==> config.mk <==
export PLATFORM = ihp-sg13g2
export DESIGN_NAME = lt24_frame_monitor
export DESIGN_NICKNAME = d
export VERILOG_FILES = /design/src/rtl/lt24_frame_monitor.sv
export SDC_FILE = /design/constraint.sdc
export NUM_CORES = 1
export LEC_CHECK = 0
export BUFFER_PORTS_ARGS = -buffer_cell sg13g2_buf_4
export CORE_MARGIN = 35
export CORE_UTILIZATION = 55
export CTS_CLUSTER_DIAMETER = 60
export CTS_CLUSTER_SIZE = 6
export DETAILED_ROUTE_END_ITERATION = 16
export PLACE_DENSITY = 0.9
export SLEW_MARGIN = 20
export SYNTH_ARGS = -nofsm -noshare
export SYNTH_HDL_FRONTEND = slang
export SYNTH_SLANG_ARGS = --single-unit
export TNS_END_PERCENT = 1
==> constraint.sdc <==
create_clock -name clock -period 3.3 [get_ports clock]
set_input_delay 0.165 -clock clock [delete_from_list [all_inputs] [get_ports clock]]
set_output_delay 0.165 -clock clock [all_outputs]
set_load 0.05 [all_outputs]
==> src/rtl/lt24_frame_monitor.sv <==
// ---------------------------------------------------------------------------
// lt24_frame_monitor
//
// Passive monitor for an LT24 display bus. It snoops the write strobe and
// splits traffic into commands (RS=0) and pixel data (RS=1). It counts pixels
// in the current frame and reports each completed WIDTH*HEIGHT frame with a
// rotate-XOR checksum. A run stops after MAX_FRAMES frames (stop) or after
// MAX_CYCLES clocks (timeout). The monitor only has inputs from the bus and
// never drives it.
//
// Handshake: there is no valid/ready pair. A bus write is taken as one
// transaction on the rising edge of LT24Wr_n while LT24CS_n is low. RS and
// data are taken from the last clock on which LT24Wr_n was low. The effect
// shows on the outputs one clock later. frameDone and frameAbort are
// single-cycle pulses and cannot be held off.
//
// Ports
//   clock          in   1      system clock (shared with the monitored driver)
//   globalReset_n  in   1      asynchronous reset, active-low
//   LT24Wr_n       in   1      snooped write strobe
//   LT24CS_n       in   1      snooped chip select
//   LT24RS         in   1      snooped register select (0 command, 1 data)
//   LT24Reset_n    in   1      snooped display reset
//   LT24Data       in   16     snooped data bus
//   frameDone      out  1      pulse: full frame completed
//   frameAbort     out  1      pulse: partial frame abandoned
//   frameCount     out  8      completed frames, saturating at 255
//   pixelCount     out  17     pixels written in the current frame
//   lastChecksum   out  32     checksum of the most recent completed frame
//   cycleCount     out  CNT_W  clocks since reset release, saturating
//   stop           out  1      sticky: frame limit reached
//   timeout        out  1      sticky: cycle limit reached first
//   o_dbg_state    out  3      current FSM state, for observation only
// ---------------------------------------------------------------------------
module lt24_frame_monitor #(
  parameter int WIDTH      = 240,
  parameter int HEIGHT     = 320,
  parameter int MAX_FRAMES = 2,
  parameter int MAX_CYCLES = 10000000,
  parameter int CNT_W      = 32
) (
  input  logic             clock,
  input  logic             globalReset_n,
  input  logic             LT24Wr_n,
  input  logic             LT24CS_n,
  input  logic             LT24RS,
  input  logic             LT24Reset_n,
  input  logic [15:0]      LT24Data,
  output logic             frameDone,
  output logic             frameAbort,
  output logic [7:0]       frameCount,
  output logic [16:0]      pixelCount,
  output logic [31:0]      lastChecksum,
  output logic [CNT_W-1:0] cycleCount,
  output logic             stop,
  output logic             timeout,
  output logic [2:0]       o_dbg_state
);

  localparam logic [2:0] S_IDLE    = 3'd0;
  localparam logic [2:0] S_WAIT    = 3'd1;
  localparam logic [2:0] S_PIXELS  = 3'd2;
  localparam logic [2:0] S_DONE    = 3'd3;
  localparam logic [2:0] S_TIMEOUT = 3'd4;

  localparam logic [15:0]      CMD_RAMWR  = 16'h002C;
  localparam logic [15:0]      CMD_RAMCNT = 16'h003C;
  localparam logic [16:0]      LAST_PIX   = 17'(WIDTH * HEIGHT - 1);
  localparam logic [31:0]      MAXF       = 32'(MAX_FRAMES);
  localparam logic [CNT_W-1:0] MAXC       = CNT_W'(MAX_CYCLES);
  localparam logic [CNT_W-1:0] CYC_ONES   = {CNT_W{1'b1}};

  // Registered copies of the snooped bus.
  logic        r_wr_q;
  logic        r_rs_q;
  logic [15:0] r_data_q;

  // Monitor state.
  logic [2:0]       r_state;
  logic [16:0]      r_pix;
  logic [31:0]      r_chk;
  logic [7:0]       r_fcnt;
  logic [31:0]      r_last;
  logic [CNT_W-1:0] r_cyc;
  logic             r_stop;
  logic             r_timeout;
  logic             r_done;
  logic             r_abort;

  // Next-state values.
  logic [2:0]       w_state_n;
  logic [16:0]      w_pix_n;
  logic [31:0]      w_chk_n;
  logic [7:0]       w_fcnt_n;
  logic [31:0]      w_last_n;
  logic [CNT_W-1:0] w_cyc_n;
  logic             w_stop_n;
  logic             w_timeout_n;
  logic             w_done_n;
  logic             w_abort_n;

  // Decode helpers.
  logic             w_strobe;
  logic             w_cmd;
  logic             w_dat;
  logic             w_is_ramwr;
  logic             w_is_ramcnt;
  logic             w_terminal;
  logic             w_pix_nz;
  logic [31:0]      w_chk_upd;
  logic [7:0]       w_fcnt_inc;
  logic [CNT_W-1:0] w_cyc_inc;
  logic             w_cyc_hit;
  logic             w_frame_hit;

  // A write is taken on the rising edge of the write strobe. RS and data
  // were latched while the strobe was low, so the bus may already have
  // moved on by the time the edge is seen.
  assign w_strobe    = ~r_wr_q & LT24Wr_n & ~LT24CS_n;
  assign w_cmd       = w_strobe & ~r_rs_q;
  assign w_dat       = w_strobe &  r_rs_q;
  assign w_is_ramwr  = (r_data_q == CMD_RAMWR);
  assign w_is_ramcnt = (r_data_q == CMD_RAMCNT);

  assign w_terminal  = (r_state == S_DONE) || (r_state == S_TIMEOUT);
  assign w_pix_nz    = (r_pix != 17'd0);
  assign w_chk_upd   = {r_chk[30:0], r_chk[31]} ^ {16'h0000, r_data_q};
  assign w_fcnt_inc  = (r_fcnt == 8'hFF) ? r_fcnt : r_fcnt + 8'd1;
  assign w_cyc_inc   = (r_cyc == CYC_ONES) ? r_cyc : r_cyc + CNT_W'(1);

  // The frame limit is compared with the incremented count so that stop is
  // raised on the same clock as the last frameDone. A limit above 255 can
  // never match the 8-bit saturating count, so such a run never stops on
  // frames.
  assign w_frame_hit = (MAX_FRAMES != 0) && ({24'h000000, w_fcnt_inc} == MAXF);
  assign w_cyc_hit   = (MAX_CYCLES != 0) && (w_cyc_inc == MAXC);

  always_comb begin
    w_state_n   = r_state;
    w_pix_n     = r_pix;
    w_chk_n     = r_chk;
    w_fcnt_n    = r_fcnt;
    w_last_n    = r_last;
    w_cyc_n     = r_cyc;
    w_stop_n    = r_stop;
    w_timeout_n = r_timeout;
    w_done_n    = 1'b0;
    w_abort_n   = 1'b0;

    if (!w_terminal) begin
      w_cyc_n = w_cyc_inc;

      if (!LT24Reset_n) begin
        // The display was reset under us. Drop the partial frame but keep
        // the run statistics.
        w_state_n = S_IDLE;
        w_abort_n = w_pix_nz;
        w_pix_n   = 17'd0;
        w_chk_n   = 32'd0;
      end else begin
        case (r_state)
          S_IDLE: begin
            w_state_n = S_WAIT;
          end

          S_WAIT: begin
            if (w_cmd && w_is_ramwr) begin
              w_pix_n   = 17'd0;
              w_chk_n   = 32'd0;
              w_state_n = S_PIXELS;
            end
          end

          S_PIXELS: begin
            if (w_dat) begin
              if (r_pix == LAST_PIX) begin
                // Last pixel of the window. The driver may keep streaming,
                // so we wrap straight into the next frame.
                w_done_n = 1'b1;
                w_last_n = w_chk_upd;
                w_fcnt_n = w_fcnt_inc;
                w_pix_n  = 17'd0;
                w_chk_n  = 32'd0;
                if (w_frame_hit) begin
                  w_stop_n  = 1'b1;
                  w_state_n = S_DONE;
                end
              end else begin
                w_pix_n = r_pix + 17'd1;
                w_chk_n = w_chk_upd;
              end
            end else if (w_cmd && !w_is_ramcnt) begin
              // RAMWR restarts the frame in place. Any other command
              // leaves pixel mode. RAMCNT changes nothing.
              w_abort_n = w_pix_nz;
              w_pix_n   = 17'd0;
              w_chk_n   = 32'd0;
              if (!w_is_ramwr) begin
                w_state_n = S_WAIT;
              end
            end
          end

          default: begin
            w_state_n = r_state;
          end
        endcase
      end

      // If the frame limit and the cycle limit are reached on the same
      // clock, the frame limit wins.
      if (w_cyc_hit && !w_stop_n) begin
        w_timeout_n = 1'b1;
        w_state_n   = S_TIMEOUT;
      end
    end
  end

  always_ff @(posedge clock or negedge globalReset_n) begin
    if (!globalReset_n) begin
      r_wr_q   <= 1'b1;
      r_rs_q   <= 1'b0;
      r_data_q <= 16'h0000;
    end else begin
      r_wr_q <= LT24Wr_n;
      if (!LT24Wr_n) begin
        r_rs_q   <= LT24RS;
        r_data_q <= LT24Data;
      end
    end
  end

  always_ff @(posedge clock or negedge globalReset_n) begin
    if (!globalReset_n) begin
      r_state   <= S_IDLE;
      r_pix     <= 17'd0;
      r_chk     <= 32'd0;
      r_fcnt    <= 8'd0;
      r_last    <= 32'd0;
      r_cyc     <= '0;
      r_stop    <= 1'b0;
      r_timeout <= 1'b0;
      r_done    <= 1'b0;
      r_abort   <= 1'b0;
    end else begin
      r_state   <= w_state_n;
      r_pix     <= w_pix_n;
      r_chk     <= w_chk_n;
      r_fcnt    <= w_fcnt_n;
      r_last    <= w_last_n;
      r_cyc     <= w_cyc_n;
      r_stop    <= w_stop_n;
      r_timeout <= w_timeout_n;
      r_done    <= w_done_n;
      r_abort   <= w_abort_n;
    end
  end

  assign frameDone    = r_done;
  assign frameAbort   = r_abort;
  assign frameCount   = r_fcnt;
  assign pixelCount   = r_pix;
  assign lastChecksum = r_last;
  assign cycleCount   = r_cyc;
  assign stop         = r_stop;
  assign timeout      = r_timeout;
  assign o_dbg_state  = r_state;

endmodule

==> Yosys cells after proc, flatten, opt, wreduce, memory -nomap -nowiden <==
Index checks and enable logic that the tools add are counted.
{ "totals": {"ff_bits": 146, "input_bits": 22, "elab_cells": 96} }
{ "op_classes": {"n_addsub": 3, "eq_ne": 20, "n_mux": 39, "n_bitwise": 9, "n_reduce_logical": 12} }
{ "ops": {"columns": ["cell", "n"], "rows": [
  ["$mux 32", 6],
  ["$mux 17", 5],
  ["$pmux 32 s2", 1],
  ["$pmux 17 s2", 1],
  ["$add 32x1->32 const B", 1],
  ["$eq 16x6->1 const B", 2],
  ["$eq 32x24->1 const B", 1],
  ["$eq 32x32->1 const B", 1],
  ["$xor 32x16->32", 1],
  ["$mux 3", 8],
  ["$ne 5x5->1 const B", 4],
  ["$add 17x1->17 const B", 1],
  ["$eq 17x17->1 const B", 1],
  ["$reduce_bool 17->1", 1],
  ["$mux 1", 16],
  ["$pmux 3 s3", 1],
  ["$add 8x1->8 const B", 1],
  ["$eq 8x2->1 const B", 1],
  ["$eq 8x8->1 const B", 1],
  ["$mux 8", 1],
  ["$ne 4x4->1 const B", 2],
  ["$reduce_and 7->1", 1],
  ["$eq 3x2->1 const B", 2],
  ["$ne 5x1->1 const B", 1],
  ["other kinds (13)", 22]
]} }

==> Depth between registers and ports, before layout <==
Gate-level depths: netlist of the first run.
{ "logic_depth": {"ltp_word": 13, "depth_mapped": 12} }

==> Least setup slack after synthesis of the first run <==
OpenSTA, ideal clock, no wires.
{ "synth_path": {"path_type": "flip-flop to flip-flop", "from": "reg r_pix[1] (netlist: pixelCount[1])", "to": "reg r_pix[16] (netlist: pixelCount[16])", "setup_time_ns": 0.131, "arrival_time_ns": 1.556, "t_required_ns": 3.169, "path_slack_ns": 1.613, "path_stages_with_launch": 12, "synth_period_minus_slack_ns": 1.687, "path_cell_list": "dfrbpq_1 buf_8 and3_2 buf_2 and4_1 buf_2 and3_1 buf_1 and4_1 a21oi_1 o21ai_1 o21ai_1"} }
{ "synth_between": {"elab_chain_len": 5, "elab_cells_between_ends": 6, "classes_between": "add/sub (1); eq/ne (1); mux (4)"} }
{ "synth_lines": {"columns": ["item", "line", "text"], "rows": [
  ["from (decl)", "80", "logic [16:0] r_pix;"],
  ["from (signal assigned)", "247", "r_pix <= w_pix_n;"],
  ["$add 17x1->17 / $eq 17x17->1 (equally long branches)", "189, 176", null],
  ["$mux 17 (*)", "176", "if (r_pix == LAST_PIX) begin"],
  ["$mux 17 (*)", "175", "if (w_dat) begin"],
  ["$pmux 17 s2 (*)", "161", "case (r_state)"],
  ["$mux 17 (*)", "153", "if (!LT24Reset_n) begin"]
]} }
Every way passes the cells marked *; elsewhere a longest branch is shown, timed or not.
A chain may end at the register's enable or synchronous reset.

==> Worst setup path after layout of the first run <==
{ "layout_path": {"from": "reg r_pix[12] (netlist: pixelCount[12])", "to": "reg r_fcnt[6] (netlist: frameCount[6])"} }
{ "layout_between": {"elab_chain_len": 2} }
{ "layout_lines": {"columns": ["item", "line", "text"], "rows": [
  ["$eq 17x17->1", "176", null],
  ["$reduce_and 5->1 (no source line)", null, null],
  ["to (signal assigned)", "249", "r_fcnt <= w_fcnt_n;"],
  ["to (decl)", "82", "logic [7:0] r_fcnt;"]
]} }
No other way between the ends.

==> results of run 1 <==
==> final cells by class <==
class                   instances  area (sq um)  area share
clock buffers                  49          1504     0.09446
clock inverters                14         76.20    0.004786
inverters                      54         293.9     0.01846
multi-input cells             409          4525      0.2842
flip-flops and latches        146          7152      0.4492
repair buffers                186          2371      0.1489
==> path summary, 6_finish.rpt <==
path	start	to	slack (ns)	cells after the start
max	pixelCount[12]$_DFFE_PN0P_	frameCount[6]$_DFFE_PN0P_	1.00	8
min	LT24CS_n	frameAbort$_DFF_PN0_	0.25	5
max reg2reg	pixelCount[12]$_DFFE_PN0P_	frameCount[6]$_DFFE_PN0P_	1.00	8
min reg2reg	timeout$_DFFE_PN0P_	timeout$_DFFE_PN0P_	0.30	2
max in group asynchronous	globalReset_n	pixelCount[5]$_DFFE_PN0P_	1.86	6
min in group asynchronous	globalReset_n	lastChecksum[7]$_DFFE_PN0P_	0.38	2
==> cell usage after synthesis <==
cell type and count:
sg13g2_nor3_1 11, sg13g2_and2_1 19, sg13g2_or2_1 4, sg13g2_or4_1 2, sg13g2_a22oi_1 33, sg13g2_xnor2_1 8
sg13g2_and4_1 9, sg13g2_buf_2 18, sg13g2_mux2_1 50, sg13g2_buf_4 2, sg13g2_inv_1 54, sg13g2_nand2b_1 3
sg13g2_nand2_2 1, sg13g2_and3_2 3, sg13g2_nor2b_1 7, sg13g2_nand3_1 26, sg13g2_nand4_1 16, sg13g2_a221oi_1 2
sg13g2_nand2_1 42, sg13g2_buf_1 23, sg13g2_or3_1 1, sg13g2_nor2_1 27, sg13g2_a21o_1 12, sg13g2_nor4_2 2
sg13g2_xor2_1 23, sg13g2_and3_1 8, sg13g2_o21ai_1 47, sg13g2_nor4_1 16, sg13g2_a21oi_1 33, sg13g2_dfrbpq_1 146
sg13g2_buf_8 4, sg13g2_nand3b_1 4
==> registers in the layout (all words and copies together), names as in the netlist <==
| register | count |
|---|---|
| r_data_q | 16 |
| r_chk | 32 |
| stop | 1 |
| lastChecksum | 32 |
| r_rs_q | 1 |
| frameAbort | 1 |
| o_dbg_state | 3 |
| cycleCount | 32 |
| timeout | 1 |
| r_wr_q | 1 |
| frameCount | 8 |
| pixelCount | 17 |
| frameDone | 1 |
==> through the flow <==
step,power [mW],setup slack [ns]
3_3_place_gp,3.081,1.273
6_report,5.191,1.001
3_5_place_dp,3.108,1.134
2_1_floorplan,2.910,1.613
4_1_cts,5.199,1.058
5_1_grt,5.338,0.7966
==> worst reg2reg max path: stages, from the launching register on <==
cell	delay (ns)
sg13g2_dfrbpq_1	0.24
sg13g2_nor4_1	0.26
sg13g2_nand4_1	0.39
sg13g2_nor3_1	0.60
sg13g2_buf_1	0.25
sg13g2_and2_1	0.17
sg13g2_nand3_1	0.13
sg13g2_nor3_1	0.11
sg13g2_a21oi_1	0.05
==> what timing repair did <==
action / in CTS / in global routing
hold endpoints to repair: 21 / 0
setup buffers: 0 / 0
hold buffers: 19 / 0
endpoints found under the setup margin: 0 / 0
==> layer usage <==
metal | up-vias | share of wire
Metal1 | 2790 | -
Metal2 | 2727 | 0.54
Metal3 | 222 | 0.42
Metal4 | 0 | 0.044
Metal5 | - | 0
==> cells by family after synthesis <==
logic type | count (synthesis) | synth area share
simple gates | 201 | 0.1531
flops | 146 | 0.5757
compound gates | 127 | 0.1018
buf+inv | 101 | 0.06017
mux | 50 | 0.07302
xor+xnor | 31 | 0.03622
==> power by group <==
| group | internal, mW | switching [mW] |
|---|---|---|
| Combinational | 0.198 | 0.335 |
| Sequential | 2.50 | 0.0748 |
| Clock | 1.45 | 0.634 |
| Total | 4.15 | 1.04 |
==> impl_metrics.py, run 1 <==
metrics = {
    "run_status": {
        "run_status": "complete, but fails checks",
        "violations": "max-fanout violations",
    },
    "clock_tree": {
        "cts_made_buffers": 49,
        "ctsHtreeMaxLevel": 5,
        "cts.repair.resized": 0,
        "clock_sinks": 146,
        "later_pin_clock_latency_in_the_skew_report_ns": 0.37,
        "cts_buffer_depth": 3,
        "cts.root.buffer_cell": "sg13g2_buf_8",
        "worst_setup_hold_path_clk_slew_ns": 0.02,
        "cts_tree": "built",
    },
    "critical_path": {
        "cp_max_fo": 8,
        "crit_path_max_incr_delay_ns": 0.60,
        "worst-setup-path-type": "reg2reg",
        "crit_buf_inv": 1,
        "timing.critical_path.cells": "nor4_1, nand4_1, nor3_1, buf_1, and2_1, nand3_1, nor3_1, a21oi_1",
        "arrival_ns": 2.54,
        "required_ns": 3.55,
        "critPathTopFamily": "simple AND/OR/NAND/NOR gates",
        "cell_with_the_biggest_individual_delay_on_the_critical_path": "sg13g2_nor3_1",
        "cp_common_cell": "sg13g2_nor3_1",
        "worst_setup_path_start_kind": "register",
        "worstSetupEndpointType": "register",
    },
    "sta": {
        "achievable-frequency_ghz": 0.4350,
        "min_hold_slack_ns": 0.2514,
        "relSlewSlack": 0.7524,
        "drv_slew": 0,
        "grt_setup_unrepaired": "no",
        "worst-slew-pin-transition_ns": 0.6209,
        "finalHoldViolations": 0,
        "clock_skew_ns": 0.01067,
        "period_minus_slack_ns": 2.299,
        "finalSetupViolations": 0,
        "finalCritPeriodShare": 0.6966,
        "totalNegativeSetupSlack_ns": 0,
        "fanout_violations": 1,
    },
    "global_route": {
        "grt_start_max_net_pins": 17,
        "number_of_global_route_vias_before_repair": 5661,
        "use_metal4": 0.002146,
        "grt_most_used_layer": "Metal2",
        "grt_pass1_wl_mm": 41.77,
        "grt_use_total": 0.07481,
        "groute.layer.metal2.usage": 0.1974,
        "number_of_antenna_violations_at_the_first_check_in_global_routing": 0,
        "globalRouteOverflowTotal": 0,
        "grtUsagemetal3": 0.1092,
    },
    "detailed_routing": {
        "total_routed_length_mm": 27.78,
        "metal2_length_mm": 14.92,
        "dr.first_iter.drc_count": 371,
        "route.detailed.vias_per_inst": 6.689,
        "drt-pass1-iter-count": 5,
        "ant_nets": 0,
        "wl_metal3_mm": 11.65,
        "route.detailed.wl_per_inst_microns": 32.38,
        "drcViolationCount": 0,
        "detailroute.wirelength.metal4_mm": 1.214,
        "dr_total_vias": 5739,
    },
    "floorplan": {
        "die_h_microns": 220.3,
        "rows": 39,
        "die_area_sq_mm": 0.04853,
        "ioPinCount": 118,
        "well_tap_cell_count": 0,
        "fp.coreArea_sq_mm": 0.02215,
        "initial_utilization": 0.5610,
        "chipWidth_microns": 220.3,
    },
    "final_layout": {
        "layout_commonest_cell": "sg13g2_dfrbpq_1",
        "postLayoutCellArea_sq_mm": 0.01592,
        "fill_cell_instance_count_of_the_final_layout": 887,
        "layout.nets": 868,
        "finalCoreUtilization": 0.7189,
        "final_cell_mix": "sg13g2_dfrbpq_1, sg13g2_buf_4, sg13g2_inv_1",
        "areaGrowthSynthToFinish_pct": 28.15,
        "antenna_cells": 0,
        "post_route_cells_drive_above_1_share": 0.2005,
        "post_layout_nonfiller_instances": 858,
    },
    "synth": {
        "synth_cells": 656,
        "yosys.area.top_type_share": 0.5757,
        "synth.lib_cells_used.distinct": 32,
        "synth_largest_area_cell": "sg13g2_dfrbpq_1",
        "synth-seq-cells": 146,
        "synthesis.area_sq_mm": 0.01243,
        "yosys_warnings": 1,
        "synth.avg_cell_area_sq_um": 18.94,
        "synthTopCellsByArea": "sg13g2_dfrbpq_1, sg13g2_mux2_1, sg13g2_o21ai_1, sg13g2_a22oi_1, sg13g2_xor2_1",
        "ys_seq_area_frac": 0.5757,
        "synth_fp_nets": 678,
    },
    "placement": {
        "place_hpwl_mm": 20.50,
        "global_placement_routability_congestion": 0.5446,
        "cell_area_placed_sq_mm": 0.01403,
        "buffer_ports.inserted": 117,
        "place_inst": 776,
    },
    "power_and_ir_drop": {
        "power.ir.vdd_worst_mv": 3.676,
        "pwr_density_cell_mw_per_mm2": 326.0,
        "leakagePower_nw": 539.4,
    },
    "flow_run": {
        "max_cap_violations": 0,
    },
    "worst_hold_path": {
        "worst_hold_path_type": "in2reg",
    },
}
(Power assumes the default switching activity.)
==> inputs of run 2 (changes only) <==
--- a/config.mk
+++ b/config.mk
@@ -7,11 +7,11 @@
 export LEC_CHECK = 0
 export BUFFER_PORTS_ARGS = -buffer_cell sg13g2_buf_4
 export CORE_MARGIN = 35
-export CORE_UTILIZATION = 55
+export CORE_UTILIZATION = 51
 export CTS_CLUSTER_DIAMETER = 60
 export CTS_CLUSTER_SIZE = 6
 export DETAILED_ROUTE_END_ITERATION = 16
-export PLACE_DENSITY = 0.9
+export PLACE_DENSITY = 0.88
 export SLEW_MARGIN = 20
 export SYNTH_ARGS = -nofsm -noshare
 export SYNTH_HDL_FRONTEND = slang
==> constraint.sdc (replaced) <==
create_clock -name clock -period 2.1 [get_ports clock]
set_input_delay 0.105 -clock clock [delete_from_list [all_inputs] [get_ports clock]]
set_output_delay 0.105 -clock clock [all_outputs]
set_load 0.05 [all_outputs]
==> run 2 against run 1 <==
  * Critical endpoint is now o_dbg_state[0]$_DFFE_PN0P_
  * The flow still finishes with violations (max-fanout violations)
  * Fmax increased by 26%
  * Clock-buffer cell count unchanged
  * Clock power increased by 58%
  * Non-clock buffer count increased by 6
  * Clock skew is 0.0054 ns lower
  * Critical path depth decreased by 1
  * Hold slack worse by 0.16 ns
==> impl_metrics.py, run 2 (synthesis results as in run 1) <==
metrics = {
    "final_layout": {
        "layout_commonest_cell": "sg13g2_dfrbpq_1",
        "finalCoreUtilization": 0.6798,
        "post_layout_nonfiller_instances": 864,
        "post_route_cells_drive_above_1_share": 0.2153,
        "final_cell_mix": "sg13g2_dfrbpq_1, sg13g2_buf_4, sg13g2_inv_1",
        "postLayoutCellArea_sq_mm": 0.01604,
        "antenna_cells": 0,
        "areaGrowthSynthToFinish_pct": 29.06,
        "layout.nets": 874,
    },
    "detailed_routing": {
        "drt-pass1-iter-count": 4,
        "detailroute.wirelength.metal4_microns": 465,
        "total_routed_length_mm": 26.68,
        "dr.first_iter.drc_count": 262,
        "route.detailed.wl_per_inst_microns": 30.88,
        "metal2_length_mm": 14.88,
        "wl_metal3_mm": 11.33,
        "ant_nets": 0,
        "route.detailed.vias_per_inst": 6.380,
        "drcViolationCount": 0,
        "top_routing_layer_in_use": "Metal5",
        "dr_total_vias": 5512,
    },
    "sta": {
        "drv_slew": 0,
        "finalCritPeriodShare": 0.8714,
        "fanout_violations": 1,
        "totalNegativeSetupSlack_ns": 0,
        "worst_slack_ns": 0.2700,
        "period_minus_slack_ns": 1.830,
        "achievable-frequency_ghz": 0.5464,
        "grt_setup_unrepaired": "no",
        "finalSetupViolations": 0,
        "relSlewSlack": 0.8104,
        "worst-slew-pin-transition_ns": 0.4755,
        "clock_skew_ns": 0.005242,
        "finalHoldViolations": 0,
    },
    "floorplan": {
        "ioPinCount": 118,
        "well_tap_cell_count": 0,
        "initial_utilization": 0.5268,
        "die_h_microns": 226.1,
        "fp.coreArea_sq_mm": 0.02359,
        "die_area_sq_mm": 0.05111,
        "rows": 40,
        "chipWidth_microns": 226.1,
    },
    "power_and_ir_drop": {
        "pwr_density_cell_mw_per_mm2": 511.4,
        "internal-power_mw": 6.556,
        "p_switching_mw": 1.645,
        "power.ir.vdd_worst_mv": 11.20,
        "comb_power_share": 0.107,
        "sw_frac_of_total": 0.2005,
        "power_frac_clock": 0.400,
        "seq_power_share": 0.493,
        "leakagePower_nw": 616.9,
    },
    "worst_hold_path": {
        "worstHoldStart": "LT24Wr_n",
        "worst_hold_path_type": "in2reg",
        "worst_hold_path.endpoint": "r_wr_q$_DFF_PN1_",
        "whs_path_depth": 3,
    },
    "clock_tree": {
        "cts_made_buffers": 49,
        "cts.repair.resized": 0,
        "cts_tree": "built",
        "later_pin_clock_latency_in_the_skew_report_ns": 0.37,
        "ctsHtreeMaxLevel": 5,
        "cts.root.buffer_cell": "sg13g2_buf_8",
        "worst_setup_hold_path_clk_slew_ns": 0.02,
        "cts_buffer_depth": 3,
        "clock_sinks": 146,
    },
    "critical_path": {
        "r2r_slack_ns": 0.27,
        "cp_max_fo": 6,
        "required_ns": 2.35,
        "worstSetupEndpointType": "register",
        "worstReg2RegEnd": "o_dbg_state[0]$_DFFE_PN0P_",
        "reg2reg_from": "cycleCount[5]$_DFFE_PN0N_",
        "worst_setup_path_start_kind": "register",
        "worstRegToRegCells": 7,
        "worst-setup-path-type": "reg2reg",
        "arrival_ns": 2.08,
    },
    "run_status": {
        "violations": "max-fanout violations",
        "run_status": "complete, but fails checks",
    },
    "global_route": {
        "globalRouteOverflowTotal": 0,
        "grt_use_total": 0.06947,
        "number_of_antenna_violations_at_the_first_check_in_global_routing": 0,
        "grt_pass1_wl_mm": 40.90,
        "grt_start_max_net_pins": 17,
        "number_of_global_route_vias_before_repair": 5614,
    },
    "placement": {
        "dpl_worst_slack_ns": 0.2885,
        "cell_area_placed_sq_mm": 0.01411,
        "buffer_ports.inserted": 117,
        "global_placement_routability_congestion": 0.5189,
        "place_hpwl_mm": 19.71,
        "place_inst": 780,
    },
    "flow_run": {
        "max_cap_violations": 0,
    },
}
[run 2: worst max path at each step]
stage,slack [ns],cells past startpoint,to,start
6_report,0.27,7,o_dbg_state[0]$_DFFE_PN0P_,cycleCount[5]$_DFFE_PN0N_
5_1_grt,0.13,7,o_dbg_state[0]$_DFFE_PN0P_,cycleCount[5]$_DFFE_PN0N_
3_3_place_gp,0.36,7,o_dbg_state[0]$_DFFE_PN0P_,cycleCount[5]$_DFFE_PN0N_
4_1_cts,0.27,7,o_dbg_state[0]$_DFFE_PN0P_,cycleCount[5]$_DFFE_PN0N_
2_1_floorplan,0.41,11,pixelCount[16]$_DFFE_PN0P_,pixelCount[1]$_DFFE_PN0P_
3_5_place_dp,0.29,7,o_dbg_state[0]$_DFFE_PN0P_,cycleCount[5]$_DFFE_PN0N_
[run 2: timing repair]
action	4_1_cts	5_1_grt
hold buffers	21	0
hold endpoints to repair	17	0
setup buffers	0	0
[run 2: power groups by stage]
stage	Sequential (mW)	Combinational [mW]	Clock, mW
final	4.04	0.876	3.28
after global routing	4.06	0.950	3.43
after CTS	4.04	0.877	3.29
after detailed placement	4.07	0.840	0
after global placement	4.07	0.823	0
after floorplan	4.19	0.385	0
[run 2: layout make-up]
| cell class | instances | area [sq um] |
|---|---|---|
| clock buffer | 49 | 1504 |
| clock inverter | 14 | 76.20 |
| fill | 1015 | 7552 |
| inverter | 54 | 293.9 |
| multi-input combinational | 409 | 4525 |
| sequential | 146 | 7152 |
| timing repair buffer | 192 | 2484 |
[run 2: worst max-delay path: stages, from the launching register on]
cell and delay [ns]:
sg13g2_dfrbpq_1 0.24, sg13g2_nand4_1 0.28, sg13g2_or4_1 0.33, sg13g2_nor4_2 0.17
sg13g2_xnor2_1 0.13, sg13g2_nand4_1 0.27, sg13g2_o21ai_1 0.19, sg13g2_o21ai_1 0.08
[run 2: through the flow]
step                hold WS (ns)  power (mW)
finish                   0.08871       8.201
global route              0.1084       8.438
floorplan                 0.2020       4.573
CTS                      0.07910       8.214
detailed placement        0.2809       4.912
global placement          0.2723       4.889
[run 2: routing by layer]
metal | up-vias | GRT usage
Metal1 | 2808 | -
Metal2 | 2572 | 0.1799
Metal3 | 130 | 0.1056
Metal4 | 2 | 0
Metal5 | - | 0
==> inputs of run 3 (changes only) <==
--- a/config.mk
+++ b/config.mk
@@ -5,6 +5,7 @@
 export SDC_FILE = /design/constraint.sdc
 export NUM_CORES = 1
 export LEC_CHECK = 0
+export ABC_AREA = 1
 export BUFFER_PORTS_ARGS = -buffer_cell sg13g2_buf_4
 export CORE_MARGIN = 35
 export CORE_UTILIZATION = 51
==> run 3 against run 2 <==
  * The flow still finishes with violations (max-fanout violations)
  * Global-route usage rose by 0.15 points
  * Clock-buffer cell count did not move
  * Critical path type unchanged
  * First-iteration DRC count rose by 45%
  * Routed wire length rose by 2.1%
  * Highest routed layer is now Metal4
  * Die area fell by 1.4%
  * Cell area rose by 0.79%
  * Final cell count rose by 13%
  * Synthesized area fell by 2.0%
==> impl_metrics.py, run 3 <==
metrics = {
    "synth": {
        "postSynth.topFlopCell": "sg13g2_dfrbpq_1",
        "synthesis.area_sq_mm": 0.01218,
        "ys_seq_area_frac": 0.5874,
        "yosys_warnings": 1,
        "synth_fp_nets": 753,
        "yosys.area.top_type_share": 0.5874,
        "synthTopCellsByArea": "sg13g2_dfrbpq_1, sg13g2_nand2_1, sg13g2_o21ai_1, sg13g2_inv_1, sg13g2_nor2_1",
        "synthMostInstantiatedCell": "sg13g2_dfrbpq_1",
        "synth_cells": 731,
        "synth_largest_area_cell": "sg13g2_dfrbpq_1",
        "synth.avg_cell_area_sq_um": 16.66,
        "post_synth_most_frequent_cells": "sg13g2_dfrbpq_1, sg13g2_nand2_1, sg13g2_inv_1, sg13g2_o21ai_1, sg13g2_nor2_1",
        "synth.lib_cells_used.distinct": 30,
        "synth-seq-cells": 146,
    },
    "detailed_routing": {
        "drcViolationCount": 0,
        "dr.first_iter.drc_count": 381,
        "total_routed_length_mm": 27.25,
        "route.detailed.vias_per_inst": 5.877,
        "dr_total_vias": 5712,
        "drt-pass1-iter-count": 4,
        "route.detailed.wl_per_inst_microns": 28.04,
        "ant_nets": 0,
    },
    "placement": {
        "global_placement_routability_congestion": 0.5277,
        "buffer_ports.inserted": 117,
        "cell_area_placed_sq_mm": 0.01413,
        "place_hpwl_mm": 20.42,
        "dpl_worst_slack_ns": 0.04328,
    },
    "sta": {
        "period_minus_slack_ns": 1.970,
        "worst_slack_ns": 0.1302,
        "relSlewSlack": 0.8705,
        "finalHoldViolations": 0,
        "worst-slew-pin-transition_ns": 0.3248,
        "clock_skew_ns": 0.008478,
        "finalSetupViolations": 0,
        "grt_setup_unrepaired": "yes",
        "achievable-frequency_ghz": 0.5077,
        "finalCritPeriodShare": 0.9380,
        "fanout_violations": 1,
        "drv_slew": 0,
    },
    "final_layout": {
        "final-seq-area_sq_mm": 0.007156,
        "antenna_cells": 0,
        "fill_cell_instance_count_of_the_final_layout": 1028,
        "layout.nets": 982,
        "areaGrowthSynthToFinish_pct": 32.74,
        "final_cell_mix": "sg13g2_dfrbpq_1, sg13g2_nand2_1, sg13g2_buf_4",
        "postLayoutCellArea_sq_mm": 0.01616,
        "layout_commonest_cell": "sg13g2_dfrbpq_1",
        "post_route_cells_drive_above_1_share": 0.2078,
        "multi_input_comb_area_sq_mm": 0.004356,
    },
    "power_and_ir_drop": {
        "power.ir.vdd_worst_mv": 12.11,
        "pwr_density_cell_mw_per_mm2": 527.8,
        "total_power_mw": 8.530,
        "leakagePower_nw": 588.0,
    },
    "global_route": {
        "grt_pass1_wl_mm": 41.52,
        "number_of_global_route_vias_before_repair": 5863,
        "grt_start_max_net_pins": 17,
        "globalRouteOverflowTotal": 0,
        "number_of_antenna_violations_at_the_first_check_in_global_routing": 0,
        "grt_use_total": 0.07102,
    },
    "clock_tree": {
        "cts_tree": "built",
        "cts_buffer_depth": 3,
        "cts.root.buffer_cell": "sg13g2_buf_8",
        "later_pin_clock_latency_in_the_skew_report_ns": 0.37,
        "ctsHtreeMaxLevel": 5,
        "worst_setup_hold_path_clk_slew_ns": 0.02,
        "cts_made_buffers": 49,
        "clock_sinks": 146,
    },
    "floorplan": {
        "well_tap_cell_count": 0,
        "die_h_microns": 224.5,
        "initial_utilization": 0.5227,
        "fp.coreArea_sq_mm": 0.02330,
        "rows": 40,
        "ioPinCount": 118,
        "chipWidth_microns": 224.5,
        "die_area_sq_mm": 0.05041,
    },
    "run_status": {
        "run_status": "complete, but fails checks",
        "violations": "max-fanout violations",
    },
    "flow_run": {
        "max_cap_violations": 0,
    },
    "critical_path": {
        "worst-setup-path-type": "reg2reg",
        "worst_setup_path_start_kind": "register",
        "arrival_ns": 2.21,
        "worstReg2RegEnd": "cycleCount[30]$_DFFE_PN0N_",
        "cp_launch_point": "cycleCount[6]$_DFFE_PN0N_",
        "reg2reg_from": "cycleCount[6]$_DFFE_PN0N_",
        "cp_max_fo": 5,
        "critPathCapture": "cycleCount[30]$_DFFE_PN0N_",
        "required_ns": 2.34,
        "worstRegToRegCells": 14,
        "r2r_slack_ns": 0.13,
        "worstSetupEndpointType": "register",
    },
    "worst_hold_path": {
        "worst_hold_path_type": "in2reg",
    },
}
run 3: cell types whose count changed after synthesis, sizes merged, moves of 12 or more:
cell,before,now
and2,19,2
o21ai,47,87
inv,54,99
nand2,43,132
nor2,27,64
mux2,50,17
a21o,12,0
nor3,11,26
buf,47,23
a22oi,33,5
run 3: timing repair:
action                     CTS  global route
setup endpoints to repair    0            55
setup buffers                0             4
resized for setup            0            12
hold buffers                22             0
hold endpoints to repair    22             0
run 3: power breakdown:
| part | switching [mW] | internal [mW] | total [mW] |
|---|---|---|---|
| sequential | 0.114 | 3.96 | 4.08 |
| clock | 0.995 | 2.28 | 3.27 |
| combinational | 0.774 | 0.408 | 1.18 |
| total | 1.88 | 6.65 | 8.53 |
run 3: kinds of logic after synthesis:
| logic type | Yosys count | synth area share |
|---|---|---|
| AO/OA/AOI/OAI | 119 | 0.09073 |
| buffers and inverters | 122 | 0.05916 |
| multiplexers | 17 | 0.02533 |
| flip-flops | 146 | 0.5874 |
| AND/OR/NAND/NOR | 300 | 0.2052 |
| XOR/XNOR | 27 | 0.03219 |
run 3: how the worst min path moves through the flow:
stage               cells past startpoint                    end             startpoint  slack [ns]
finish                                  4   frameAbort$_DFF_PN0_               LT24CS_n        0.07
detailed placement                      2  r_chk[27]$_DFFE_PN0P_  r_chk[26]$_DFFE_PN0P_        0.28
global route                            4   frameAbort$_DFF_PN0_               LT24CS_n        0.08
floorplan                               1   frameAbort$_DFF_PN0_            LT24Reset_n        0.19
CTS                                     4   frameAbort$_DFF_PN0_               LT24CS_n        0.07
global placement                        2  r_chk[16]$_DFFE_PN0P_  r_chk[15]$_DFFE_PN0P_        0.27
run 3: area by class of cell:
| class | count | share of cell area |
|---|---|---|
| Sequential cell | 146 | 0.4427 |
| Multi-Input combinational cell | 463 | 0.2695 |
| Timing Repair Buffer | 201 | 0.1563 |
| Clock buffer | 49 | 0.09306 |
| Inverter | 99 | 0.03368 |
| Clock inverter | 14 | 0.004715 |
run 3: per-layer routing:
layer   wire (microns)  track usage  up-vias  part of all wire
Metal1               -            -     2986                 -
Metal2           15110       0.1817     2598              0.55
Metal3           11460       0.1088      128              0.42
Metal4             691     0.001266        0             0.025
Metal5               0            0        -                 0
run 3: critical path, cell delays in order (launching register included):
cell,delay [ns]
sg13g2_dfrbpq_1,0.23
sg13g2_nand2_2,0.08
sg13g2_nor2_2,0.09
sg13g2_nand2_2,0.06
sg13g2_nor3_2,0.11
sg13g2_nand3_1,0.15
sg13g2_nor3_2,0.14
sg13g2_nand3_1,0.15
sg13g2_nor3_2,0.13
sg13g2_nand4_1,0.12
sg13g2_buf_2,0.12
sg13g2_nor2_2,0.09
sg13g2_nand3_1,0.19
sg13g2_nor3_1,0.12
sg13g2_a21oi_1,0.05
run 3: through the flow:
stage / setup TNS (ns) / std cells / hold slack, ns / utilization
3_3_place_gp: 0 / 883 / 0.2706 / 0.6065
5_1_grt: -0.2394 / 972 / 0.08218 / 0.6938
6_report: 0 / 972 / 0.06633 / 0.6938
4_1_cts: 0 / 968 / 0.06548 / 0.6897
3_5_place_dp: 0 / 883 / 0.2778 / 0.6065
2_1_floorplan: 0 / 731 / 0.1869 / -
